===== src/rtl/bfly_feeder.sv =====
`default_nettype none
// bfly_feeder: presents twiddle/operand words on sw, one ReadyIn strobe per step, and collects butterfly results.
// Result capture is built only when BFLY_FEEDER_CAPTURE_EN is defined; otherwise the result outputs are tied to zero.
module bfly_feeder #(
  parameter int n        = 8,
  parameter int HIGH_CYC = 1,
  parameter int LOW_CYC  = 2
) (
  input  logic         clk,
  input  logic         Rst,
  input  logic [n-1:0] Rew_i,
  input  logic [n-1:0] Imw_i,
  input  logic [n-1:0] Reb_i,
  input  logic [n-1:0] Imb_i,
  input  logic [n-1:0] Rea_i,
  input  logic [n-1:0] Ima_i,
  input  logic         start,
  output logic         ReadyIn,
  output logic [n-1:0] sw,
  input  logic [n-1:0] res_in,
  output logic [n-1:0] Rey_o,
  output logic [n-1:0] Imy_o,
  output logic [n-1:0] Rez_o,
  output logic [n-1:0] Imz_o,
  output logic         busy,
  output logic         done,
  output logic         w_loaded
);

  localparam int            CMAX      = (HIGH_CYC > LOW_CYC) ? HIGH_CYC : LOW_CYC;
  localparam int            CW        = $clog2(CMAX + 1);
  localparam logic [CW-1:0] HI_LAST   = CW'(HIGH_CYC - 1);
  localparam logic [CW-1:0] LO_LAST   = CW'(LOW_CYC - 1);
  localparam logic [3:0]    STEP_LAST = 4'd9;

  typedef enum logic [1:0] {
    S_IDLE = 2'd0,
    S_HI   = 2'd1,
    S_LO   = 2'd2,
    S_FIN  = 2'd3
  } state_t;

  state_t        state_q;
  logic [3:0]    step_q;
  logic [3:0]    step_d;
  logic [3:0]    sel_idx;
  logic [CW-1:0] cyc_q;
  logic [n-1:0]  rew_q, imw_q, reb_q, imb_q, rea_q, ima_q;
  logic [n-1:0]  sw_q;
  logic [n-1:0]  sw_d;
  logic          ready_q;
  logic          busy_q;
  logic          done_q;
  logic          wl_q;
  logic          lo_end;

  assign lo_end  = (state_q == S_LO) && (cyc_q == LO_LAST);
  assign step_d  = step_q + 4'd1;
  // Entering HI from IDLE uses the freshly loaded index; from LO it is the following step.
  assign sel_idx = (state_q == S_LO) ? step_d : step_q;

  always_comb begin
    sw_d = '0;
    case (sel_idx)
      4'd0:    sw_d = rew_q;
      4'd1:    sw_d = imw_q;
      4'd2:    sw_d = reb_q;
      4'd3:    sw_d = imb_q;
      4'd4:    sw_d = rea_q;
      4'd5:    sw_d = ima_q;
      default: sw_d = '0;
    endcase
  end

  always_ff @(posedge clk) begin
    if (Rst) begin
      state_q <= S_IDLE;
      step_q  <= 4'd0;
      cyc_q   <= '0;
      rew_q   <= '0;
      imw_q   <= '0;
      reb_q   <= '0;
      imb_q   <= '0;
      rea_q   <= '0;
      ima_q   <= '0;
      sw_q    <= '0;
      ready_q <= 1'b0;
      busy_q  <= 1'b0;
      done_q  <= 1'b0;
      wl_q    <= 1'b0;
    end else begin
      done_q <= 1'b0;
      case (state_q)
        S_IDLE: begin
          if (busy_q) begin
            state_q <= S_HI;
            ready_q <= 1'b1;
            sw_q    <= sw_d;
            cyc_q   <= '0;
          end else if (start) begin
            rew_q  <= Rew_i;
            imw_q  <= Imw_i;
            reb_q  <= Reb_i;
            imb_q  <= Imb_i;
            rea_q  <= Rea_i;
            ima_q  <= Ima_i;
            busy_q <= 1'b1;
            step_q <= wl_q ? 4'd2 : 4'd0;
          end
        end
        S_HI: begin
          if (cyc_q == HI_LAST) begin
            state_q <= S_LO;
            ready_q <= 1'b0;
            cyc_q   <= '0;
          end else begin
            cyc_q <= cyc_q + CW'(1);
          end
        end
        S_LO: begin
          if (lo_end) begin
            if (step_q == 4'd1) begin
              wl_q <= 1'b1;
            end
            if (step_q == STEP_LAST) begin
              state_q <= S_FIN;
              sw_q    <= '0;
            end else begin
              step_q  <= step_d;
              state_q <= S_HI;
              ready_q <= 1'b1;
              sw_q    <= sw_d;
              cyc_q   <= '0;
            end
          end else begin
            cyc_q <= cyc_q + CW'(1);
          end
        end
        S_FIN: begin
          done_q  <= 1'b1;
          busy_q  <= 1'b0;
          state_q <= S_IDLE;
        end
        default: state_q <= S_IDLE;
      endcase
    end
  end

  assign ReadyIn  = ready_q;
  assign sw       = sw_q;
  assign busy     = busy_q;
  assign done     = done_q;
  assign w_loaded = wl_q;

`ifdef BFLY_FEEDER_CAPTURE_EN
  logic [n-1:0] rey_q, imy_q, rez_q, imz_q;

  // Results are sampled at the close of the step whose output the datapath is displaying.
  always_ff @(posedge clk) begin
    if (Rst) begin
      rey_q <= '0;
      imy_q <= '0;
      rez_q <= '0;
      imz_q <= '0;
    end else if (lo_end) begin
      case (step_q)
        4'd5:    rey_q <= res_in;
        4'd6:    imy_q <= res_in;
        4'd7:    rez_q <= res_in;
        4'd8:    imz_q <= res_in;
        default: ;
      endcase
    end
  end

  assign Rey_o = rey_q;
  assign Imy_o = imy_q;
  assign Rez_o = rez_q;
  assign Imz_o = imz_q;
`else
  logic unused_res_in;
  assign unused_res_in = ^res_in;

  assign Rey_o = '0;
  assign Imy_o = '0;
  assign Rez_o = '0;
  assign Imz_o = '0;
`endif

endmodule
`default_nettype wire

===== config.mk =====
export PLATFORM = asap7
export DESIGN_NAME = bfly_feeder
export DESIGN_NICKNAME = d
export VERILOG_FILES = /design/src/rtl/bfly_feeder.sv
export SDC_FILE = /design/constraint.sdc
export NUM_CORES = 1
export LEC_CHECK = 0
export BUFFER_PORTS_ARGS = -buffer_cell BUFx2_ASAP7_75t_R
export CAP_MARGIN = 30
export CORE_UTILIZATION = 39
export CORNER = BC
export CTS_BUF_LIST = BUFx2_ASAP7_75t_R BUFx4_ASAP7_75t_R BUFx8_ASAP7_75t_R
export DETAILED_ROUTE_END_ITERATION = 8
export PLACE_DENSITY = 0.68
export REMOVE_ABC_BUFFERS = 1
export SETUP_SLACK_MARGIN = 2.0
export SYNTH_ARGS = -nofsm -noshare
export SYNTH_HDL_FRONTEND = slang
export SYNTH_SLANG_ARGS = --single-unit

===== constraint.sdc =====
# times in ps, capacitances in fF
create_clock -name clk -period 175 [get_ports clk]
set_input_delay 35 -clock clk [delete_from_list [all_inputs] [get_ports clk]]
set_output_delay 35 -clock clk [all_outputs]
set_load 1 [all_outputs]

==> results.cfg, run 1 <==
[logic_synthesis]
synthTopCellsByArea = DFFHQNx1 (36%), OA211x2 (13%), BUFx2 (7.2%)
avgSynthCellArea_sq_um = 0.123
yosysSeqAreaShare_pct = 36.4
yosysWarnings = 1
syn_inst = 442
yosysUniqueCellTypes = 31
synth_top_area_cell = DFFHQNx1
syn_area_sq_um = 54.5
synth-seq-cells = 68
netlist.area_leader.share_pct = 36.4

[sta]
setup_viol = 50
hold_viol_final = 0
holdWs_ps = 6.23
maxSlewHeadroom_pct = 83.0
final.period_utilization_pct = 108
min_period_ps = 190
finClkSkew_ps = 2.98
max_clock_freq_mhz = 5280
grt_setup_unrepaired = true
finalMaxSlewViolations = 0
setup_ws_ps = -14.6
tightest_slew_ps = 54.5

[die]
core_area_sq_um = 137
initial_core_util_pct = 39.9
die_area_sq_um = 191
io-pin-count = 103
die_w_um = 13.8
die-height_um = 13.8
rows = 43

[clock_network]
cts_root_buffer = BUFx4
cts_num_sinks = 68
cts_buffers = 9
tritoncts = built
cts_max_level = 3
clk_pin_slew_ps = 18
insertion_delay_ps = 47
clk_path_buf_depth = 2

[routing]
wl_mm = 1.14
drt_iter0_markers = 104
viasPerCell = 6.56
drc = 0
firstDrtPassIters = 4
via_count = 4168
wl_per_cell_um = 1.79
antenna_left = 0

[place]
gp_congestion = 0.597
pre_cts_slack_ps = -13.3
placed_cell_area_sq_um = 62.8
io_buffers = 62
hpwl_um = 834

[setup_path]
critical_path_class = reg -> reg
critical_path.top_delay_family = simple AND/OR/NAND/NOR gates
critPathCaptureType = flop
crit_buf_inv = 3
slowest_delay_ps = 46
r2r-end = imw_q[1]
crit_slowest_cell = DFFHQNx1
cp.depth = 6
worstPathMaxFanout = 36
critPathLaunchType = flop
cp.arrival_ps = 236
required_ps = 221
ff2ff_path_depth = 6
cp_cell_sequence = INVx2, BUFx6f, OR4x2, BUFx10, OR2x2, OA211x2
reg2reg_slack_ps = -15
reg2reg_from = state_q[0]

[final_layout]
final_area_sq_um = 66.5
insertedDiodeCount = 0
area_growth_pct = 22.1
nNetsFinal = 603
fillCellCount = 707
drive_above_1_share_pct = 49.5

[grt]
gr-max-usage-layer = M2
grt-ovfl-total = 0
grt_pass1_wl_mm = 1.80
grtUsagem3_pct = 13.4
first_global_vias = 3917
grt_max_degree = 37
grtUsagem4_pct = 3.30
track_usage_pct = 7.21
m2_usage_pct = 16.4

[flow_run]
max-cap-violations = 0

[worst_hold_path]
hold_end = rew_q[1]
hp-class = in -> reg
min_path_cells = 2
hp-start = Rew_i[1]

[pwr]
power_density_nw_per_um2 = 37800
vdd_drop_max_mv = 9.60
power_leakage_nw = 45.7
total_power_mw = 2.51

[run_status]
violations = setup timing
outcome = finished with violations
[stage by stage]
step / cells / setup TNS, ps / util (%)
floorplan: 406 / -7669 / -
global placement: 606 / -489 / 45.9
detailed placement: 606 / -483 / 45.9
CTS: 623 / -281 / 47.3
global route: 635 / -613 / 48.7
finish: 635 / -444 / 48.7
[worst max path at each step]
stage | start | end | slack [ps]
2_1_floorplan | state_q[0] | ima_q[0] | -146
3_3_place_gp | state_q[0] | ima_q[3] | -14
3_5_place_dp | state_q[0] | ima_q[3] | -13
4_1_cts | state_q[0] | ima_q[3] | -9
5_1_grt | state_q[1] | sw[2] | -16
6_report | state_q[0] | imw_q[1] | -15
[Yosys cell counts]
master	count
DFFHQNx1	68
OA211x2	60
BUFx2	54
INVx1	49
NAND2x1	34
OR2x2	32
OR4x1	24
AOI21x1	13
AO21x1	12
AND4x1	10
AND2x2	9
OAI22x1	8
OR3x1	8
AND5x1	7
BUFx3	7
OA21x2	7
AO221x1	6
BUFx6f	6
AND3x1	4
INVx2	4
NOR2x1	4
OA31x2	3
OAI21x1	3
AO21x2	2
AO22x1	2
AND2x4	1
AO211x2	1
AO33x2	1
OA33x2	1
OR3x2	1
TIELOx1	1
[metal layers]
metal	vias up	share of wire, %	wire length [um]
M7	-	0	0
M4	52	9.8	112
M2	2197	40	450
M5	0	4.0	46
M1	1693	-	-
M3	226	47	531
M6	0	0	0
[final cells by class]
cell class,count,area [sq um],area share (%)
timing repair buffer,127,11.6,17.5
tap,86,2.51,3.77
sequential,68,19.8,29.8
clock inverter,6,0.467,0.702
clock buffer,10,1.09,1.64
inverter,53,2.39,3.60
tie,32,1.40,2.10
multi-input combinational,253,27.1,40.8
[kinds of logic after synthesis]
family / count (synthesis) / synth area share (%)
AO/OA/AOI/OAI: 119 / 26.3
buffers and inverters: 120 / 14.3
flip-flops: 68 / 36.4
other: 1 / 0.0803
AND/OR/NAND/NOR: 134 / 22.9
[state kept, by name, summed over array words and instances (netlist names), 2 cells and up]
name	count
cyc_q	2
ima_q	8
imb_q	8
imw_q	8
rea_q	8
reb_q	8
rew_q	8
state_q	2
step_q	4
sw	8
[worst register-to-register path, stage by stage, from the launching register on]
cell and delay [ps]:
DFFHQNx1 46, INVx2 11, BUFx6f 15, OR4x2 35
BUFx10 25, OR2x2 33, OA211x2 25
[cell usage in the layout (no fill, tap or decap), types with 3 or more instances in the layout]
master    instances
BUFx6f           16
AND2x2            8
OA31x2            3
BUFx4             9
OA21x2            7
NAND2x1          32
OR4x1            22
INVx1            49
NOR2x1            4
DFFHQNx1         67
OA211x2          60
BUFx2            63
OAI21x1           3
AND5x1            7
BUFx3            43
OAI22x1           8
INVx2             5
OR3x1             8
OR2x2            32
AOI21x1          13
INVx4             4
AND3x1            3
AO21x1           12
AND4x1            9
AO221x1           6
TIELOx1          32
[where the power goes]
group	switching, mW	internal (mW)
sequential	0.0968	0.850
combinational	0.525	0.652
clock	0.225	0.166
[timing repair]
item | CTS | global route
cloned | 0 | 3
resized for setup | 5 | 16
pin swaps | 6 | 18
setup buffers | 1 | 10
hold buffers | 0 | 0
setup endpoints to repair | 47 | 61
(Power assumes the default switching activity.)
==> inputs of run 2 (changes only) <==
--- a/config.mk
+++ b/config.mk
@@ -5,12 +5,14 @@
 export SDC_FILE = /design/constraint.sdc
 export NUM_CORES = 1
 export LEC_CHECK = 0
-export BUFFER_PORTS_ARGS = -buffer_cell BUFx2_ASAP7_75t_R
+export BUFFER_PORTS_ARGS = -buffer_cell BUFx4_ASAP7_75t_R
 export CAP_MARGIN = 30
+export CORE_MARGIN = 1
 export CORE_UTILIZATION = 39
 export CORNER = BC
 export CTS_BUF_LIST = BUFx2_ASAP7_75t_R BUFx4_ASAP7_75t_R BUFx8_ASAP7_75t_R
 export DETAILED_ROUTE_END_ITERATION = 8
+export GPL_TIMING_DRIVEN = 0
 export PLACE_DENSITY = 0.68
 export REMOVE_ABC_BUFFERS = 1
 export SETUP_SLACK_MARGIN = 2.0
==> results.cfg, run 2 (synthesis results as in run 1) <==
[grt]
grt_max_degree = 37
track_usage_pct = 7.75
first_global_vias = 3969
grt-ovfl-total = 0
grt_pass1_wl_mm = 1.92

[setup_path]
reg2reg_slack_ps = -14
cp_common_cell = BUFx6f
required_ps = 221
worstPathMaxFanout = 8
critPathLaunch = state_q[0]
critPathCaptureType = flop
critical_path_class = reg -> reg
cp_cell_sequence = BUFx6f, BUFx3, AO21x2, BUFx6f, AND4x1, OR4x1, OA211x2
crit_buf_inv = 3
cp.arrival_ps = 234
ff2ff_path_depth = 7
slowest_delay_ps = 51
r2r-end = sw[0]
reg2reg_from = state_q[0]
critical_path.top_delay_family = flip-flops
critPathLaunchType = flop
crit_path_end = sw[0]
crit_slowest_cell = DFFHQNx2
cp.depth = 7

[die]
io-pin-count = 103
initial_core_util_pct = 39.9
die_area_sq_um = 191
core_area_sq_um = 137
die-height_um = 13.8
die_w_um = 13.8
rows = 43

[pwr]
total_power_mw = 2.60
power_leakage_nw = 48.2
vdd_drop_max_mv = 8.80
power_density_nw_per_um2 = 37600

[sta]
setup_ws_ps = -13.5
holdWs_ps = 3.64
fin_setup_tns_ps = -419
final.period_utilization_pct = 108
min_period_ps = 189
tightest_slew_ps = 83.4
finClkSkew_ps = 3.46
max_clock_freq_mhz = 5300
finalMaxSlewViolations = 0
maxSlewHeadroom_pct = 73.9
hold_viol_final = 0
setup_viol = 59
grt_setup_unrepaired = true

[routing]
drt_iter0_markers = 64
wl_mm = 1.30
antenna_left = 0
via_count = 4328
drc = 0
firstDrtPassIters = 4
viasPerCell = 6.88
wl_per_cell_um = 2.07

[final_layout]
final_area_sq_um = 69.1
area_growth_pct = 26.8
drive_above_1_share_pct = 51.6
mostFrequentLayoutCells = BUFx4 (71), DFFHQNx1 (61), OA211x2 (60)
fillCellCount = 713
layout_commonest_cell = BUFx4
insertedDiodeCount = 0
stdcell_count = 629
nNetsFinal = 597

[clock_network]
cts_buffers = 9
tritoncts = built
cts_num_sinks = 68
cts_hold_buf = 0
cts_max_level = 3
clk_pin_slew_ps = 17
cts_root_buffer = BUFx4
insertion_delay_ps = 48
clk_path_buf_depth = 2

[run_status]
outcome = finished with violations
violations = setup timing

[place]
placed_cell_area_sq_um = 60.0
gp_congestion = 0.553
hpwl_um = 793
io_buffers = 62
placed_cells = 557

[worst_hold_path]
hp-class = in -> reg

[flow_run]
max-cap-violations = 0
## run 2: cell count changes in the layout (fill, tap and decap cells not counted), moves of 3 or more
cell,delta
BUFx4,+62
BUFx3,-8
AND5x2,+5
BUFx2,-63
DFFHQNx1,-6
INVx5,+3
AND5x1,-5
DFFHQNx2,+6
## run 2: through the flow
| step | util, % | setup slack [ps] |
|---|---|---|
| after floorplan | - | -146 |
| after global placement | 43.4 | -190 |
| after detailed placement | 43.9 | -109 |
| after CTS | 48.4 | -11.1 |
| after global routing | 50.5 | -16.0 |
| final | 50.5 | -13.5 |
## run 2: worst min path at each step
stage,endpoint,slack [ps],start,cells past startpoint
4_1_cts,ReadyIn,3,Rst,2
6_report,ReadyIn,4,Rst,2
3_3_place_gp,ReadyIn,45,ReadyIn,2
3_5_place_dp,ReadyIn,46,ReadyIn,2
2_1_floorplan,ReadyIn,30,Rst,1
5_1_grt,ReadyIn,2,Rst,2
## run 2: metal layers
layer  wire, um  track usage (%)
M4          143             2.91
M5           46             2.30
M2          491             17.6
M6            2                0
M3          617             15.1
M7            0                0
## run 2: worst register-to-register path, delay by kind of cell, from the launching register on
kind / cells / stage delay (ps)
compound gates: 2 / 43
buf+inv: 3 / 53
flops: 1 / 51
simple gates: 2 / 41
## run 2: timing repair
| item | 4_1_cts | 5_1_grt |
|---|---|---|
| endpoints found under the setup margin | 66 | 64 |
| pin swaps | 32 | 32 |
| gates cloned | 2 | 4 |
| setup buffers | 29 | 21 |
| resized for setup | 31 | 17 |
## run 2: report_power, final
part	internal, mW	leakage (nW)	switching, mW	total, mW
Clock	0.167	1.16	0.228	0.394
Combinational	0.692	35.7	0.563	1.26
Sequential	0.851	11.3	0.0973	0.948
Total	1.71	48.2	0.888	2.60
## run 2: cell type report
class	instances	area (sq um)	share of cell area (%)
clock inverter	6	0.467	0.675
inverter	53	2.51	3.63
sequential	68	19.9	28.9
multi-input combinational	257	28.7	41.5
clock buffer	10	1.09	1.58
tie	32	1.40	2.03
tap	86	2.51	3.63
timing repair buffer	116	12.5	18.0
timing repair inverter	1	0.0583	0.0844
==> inputs of run 3 (changes only) <==
--- a/config.mk
+++ b/config.mk
@@ -7,12 +7,13 @@
 export LEC_CHECK = 0
 export BUFFER_PORTS_ARGS = -buffer_cell BUFx4_ASAP7_75t_R
 export CAP_MARGIN = 30
-export CORE_MARGIN = 1
+export CORE_MARGIN = 1.5
 export CORE_UTILIZATION = 39
 export CORNER = BC
 export CTS_BUF_LIST = BUFx2_ASAP7_75t_R BUFx4_ASAP7_75t_R BUFx8_ASAP7_75t_R
 export DETAILED_ROUTE_END_ITERATION = 8
 export GPL_TIMING_DRIVEN = 0
+export MAX_ROUTING_LAYER = M5
 export PLACE_DENSITY = 0.68
 export REMOVE_ABC_BUFFERS = 1
 export SETUP_SLACK_MARGIN = 2.0
==> results.cfg, run 3 (synthesis results as in run 1) <==
[run_status]
outcome = finished with violations
violations = setup timing

[final_layout]
layout_commonest_cell = BUFx4
area_growth_pct = 26.6
stdcell_count = 635
mostFrequentLayoutCells = BUFx4 (71), DFFHQNx1 (61), OA211x2 (60)
drive_above_1_share_pct = 50.5
nNetsFinal = 604
insertedDiodeCount = 0

[sta]
maxSlewHeadroom_pct = 78.7
setup_viol = 52
max_clock_freq_mhz = 5190
min_period_ps = 193
grt_setup_unrepaired = true
finClkSkew_ps = 3.23
holdWs_ps = 1.44
tightest_slew_ps = 68.1
finalMaxSlewViolations = 0
setup_ws_ps = -17.7
final.period_utilization_pct = 110
hold_viol_final = 0

[pwr]
internal_power_mw = 1.75
power_density_nw_per_um2 = 38200
total_power_mw = 2.64
p_sw_mw = 0.888
vdd_drop_max_mv = 9.83
p_comb_share_pct = 48.7
power_frac_seq_pct = 36.1
power_leakage_nw = 48.6
p_clk_share_pct = 15.1
swShare_pct = 33.7

[clock_network]
cts_hold_buf = 0
clk_pin_slew_ps = 17
cts_buffers = 9
cts_root_buffer = BUFx4
insertion_delay_ps = 47
cts_num_sinks = 68
cts_max_level = 3
tritoncts = built
clk_path_buf_depth = 2

[setup_path]
cp.arrival_ps = 239
critPathCaptureType = flop
critPathLaunchType = flop
required_ps = 221
worstPathMaxFanout = 23
critical_path_class = reg -> reg

[grt]
track_usage_pct = 9.36
grt-ovfl-total = 0
grt_pass1_wl_mm = 1.97
grt_max_degree = 47
first_global_vias = 4023

[routing]
drc = 0
dr_wl_m3_um = 657
drt_iter0_markers = 112
firstDrtPassIters = 4
m2Wirelength_um = 498
antenna_left = 0
wl_mm = 1.40
viasPerCell = 7.03
wl_m4_um = 160
wl_per_cell_um = 2.21
via_count = 4461

[place]
io_buffers = 62
hpwl_um = 839
gp_congestion = 0.544
placed_cells = 557
pre_cts_slack_ps = -104

[die]
core_area_sq_um = 137
die_w_um = 14.8
rows = 43
die-height_um = 14.8
io-pin-count = 103
initial_core_util_pct = 39.9
die_area_sq_um = 220

[worst_hold_path]
hp-class = in -> reg

[flow_run]
max-cap-violations = 0
-- run 3: changes by cell type in the layout (fill, tap and decap cells not counted), sizes merged --
cell	delta
OR3	+1
BUF	+7
INV	-2
-- run 3: cell type report --
type / instances / area (sq um)
timing repair buffer: 122 / 13.5
clock inverter: 4 / 0.292
tie: 32 / 1.40
inverter: 53 / 2.52
sequential: 68 / 19.9
fill: 686 / 67.7
multi-input combinational: 258 / 27.6
timing repair inverter: 1 / 0.0583
clock buffer: 11 / 1.27
tap: 86 / 2.51
-- run 3: power by group through the flow --
stage | sequential (mW) | combinational [mW] | clock [mW]
final | 0.953 | 1.29 | 0.399
after global routing | 0.960 | 1.33 | 0.421
after CTS | 0.950 | 1.13 | 0.404
after detailed placement | 0.992 | 0.941 | 0
after global placement | 0.991 | 0.962 | 0
after floorplan | 0.975 | 0.777 | 0
-- run 3: metrics by stage --
stage,cell area [sq um],TNS [ps],util (%)
2_1_floorplan,50.4,-7669,-
3_3_place_gp,59.3,-10356,43.4
3_5_place_dp,60.1,-5588,44.0
4_1_cts,66.0,-325,48.3
5_1_grt,69.0,-685,50.5
6_report,69.0,-610,50.5
-- run 3: path summary, 6_finish.rpt --
check | to | slack (ps) | startpoint | cells after the start
min | ReadyIn | 1 | Rst | 2
min reg2reg | ReadyIn | 46 | ReadyIn | 2
max reg2reg | imw_q[4] | -18 | state_q[0] | 5
max | imw_q[4] | -18 | state_q[0] | 5
-- run 3: per-layer routing --
layer  track usage [%]  vias to the layer above  part of all wire [%]
M1                   -                     1705                     -
M7                   -                        -                     0
M2                16.1                     2318                    35
M4                2.52                       77                    11
M5                2.77                        0                   6.1
M3                13.7                      361                    47
M6                   -                        0                     0
-- run 3: worst max-delay path: stages, from the launching register on --
cell	delay [ps]
DFFHQNx2	50
INVx4	14
OR4x2	47
BUFx16f	23
OR2x2	22
OA211x2	25
-- run 3: timing repair --
item,CTS,global route
endpoints found under the hold margin,0,0
resized for setup,26,22
endpoints found under the setup margin,66,61
pin swaps,22,16
setup buffers,33,19
cloned,5,6
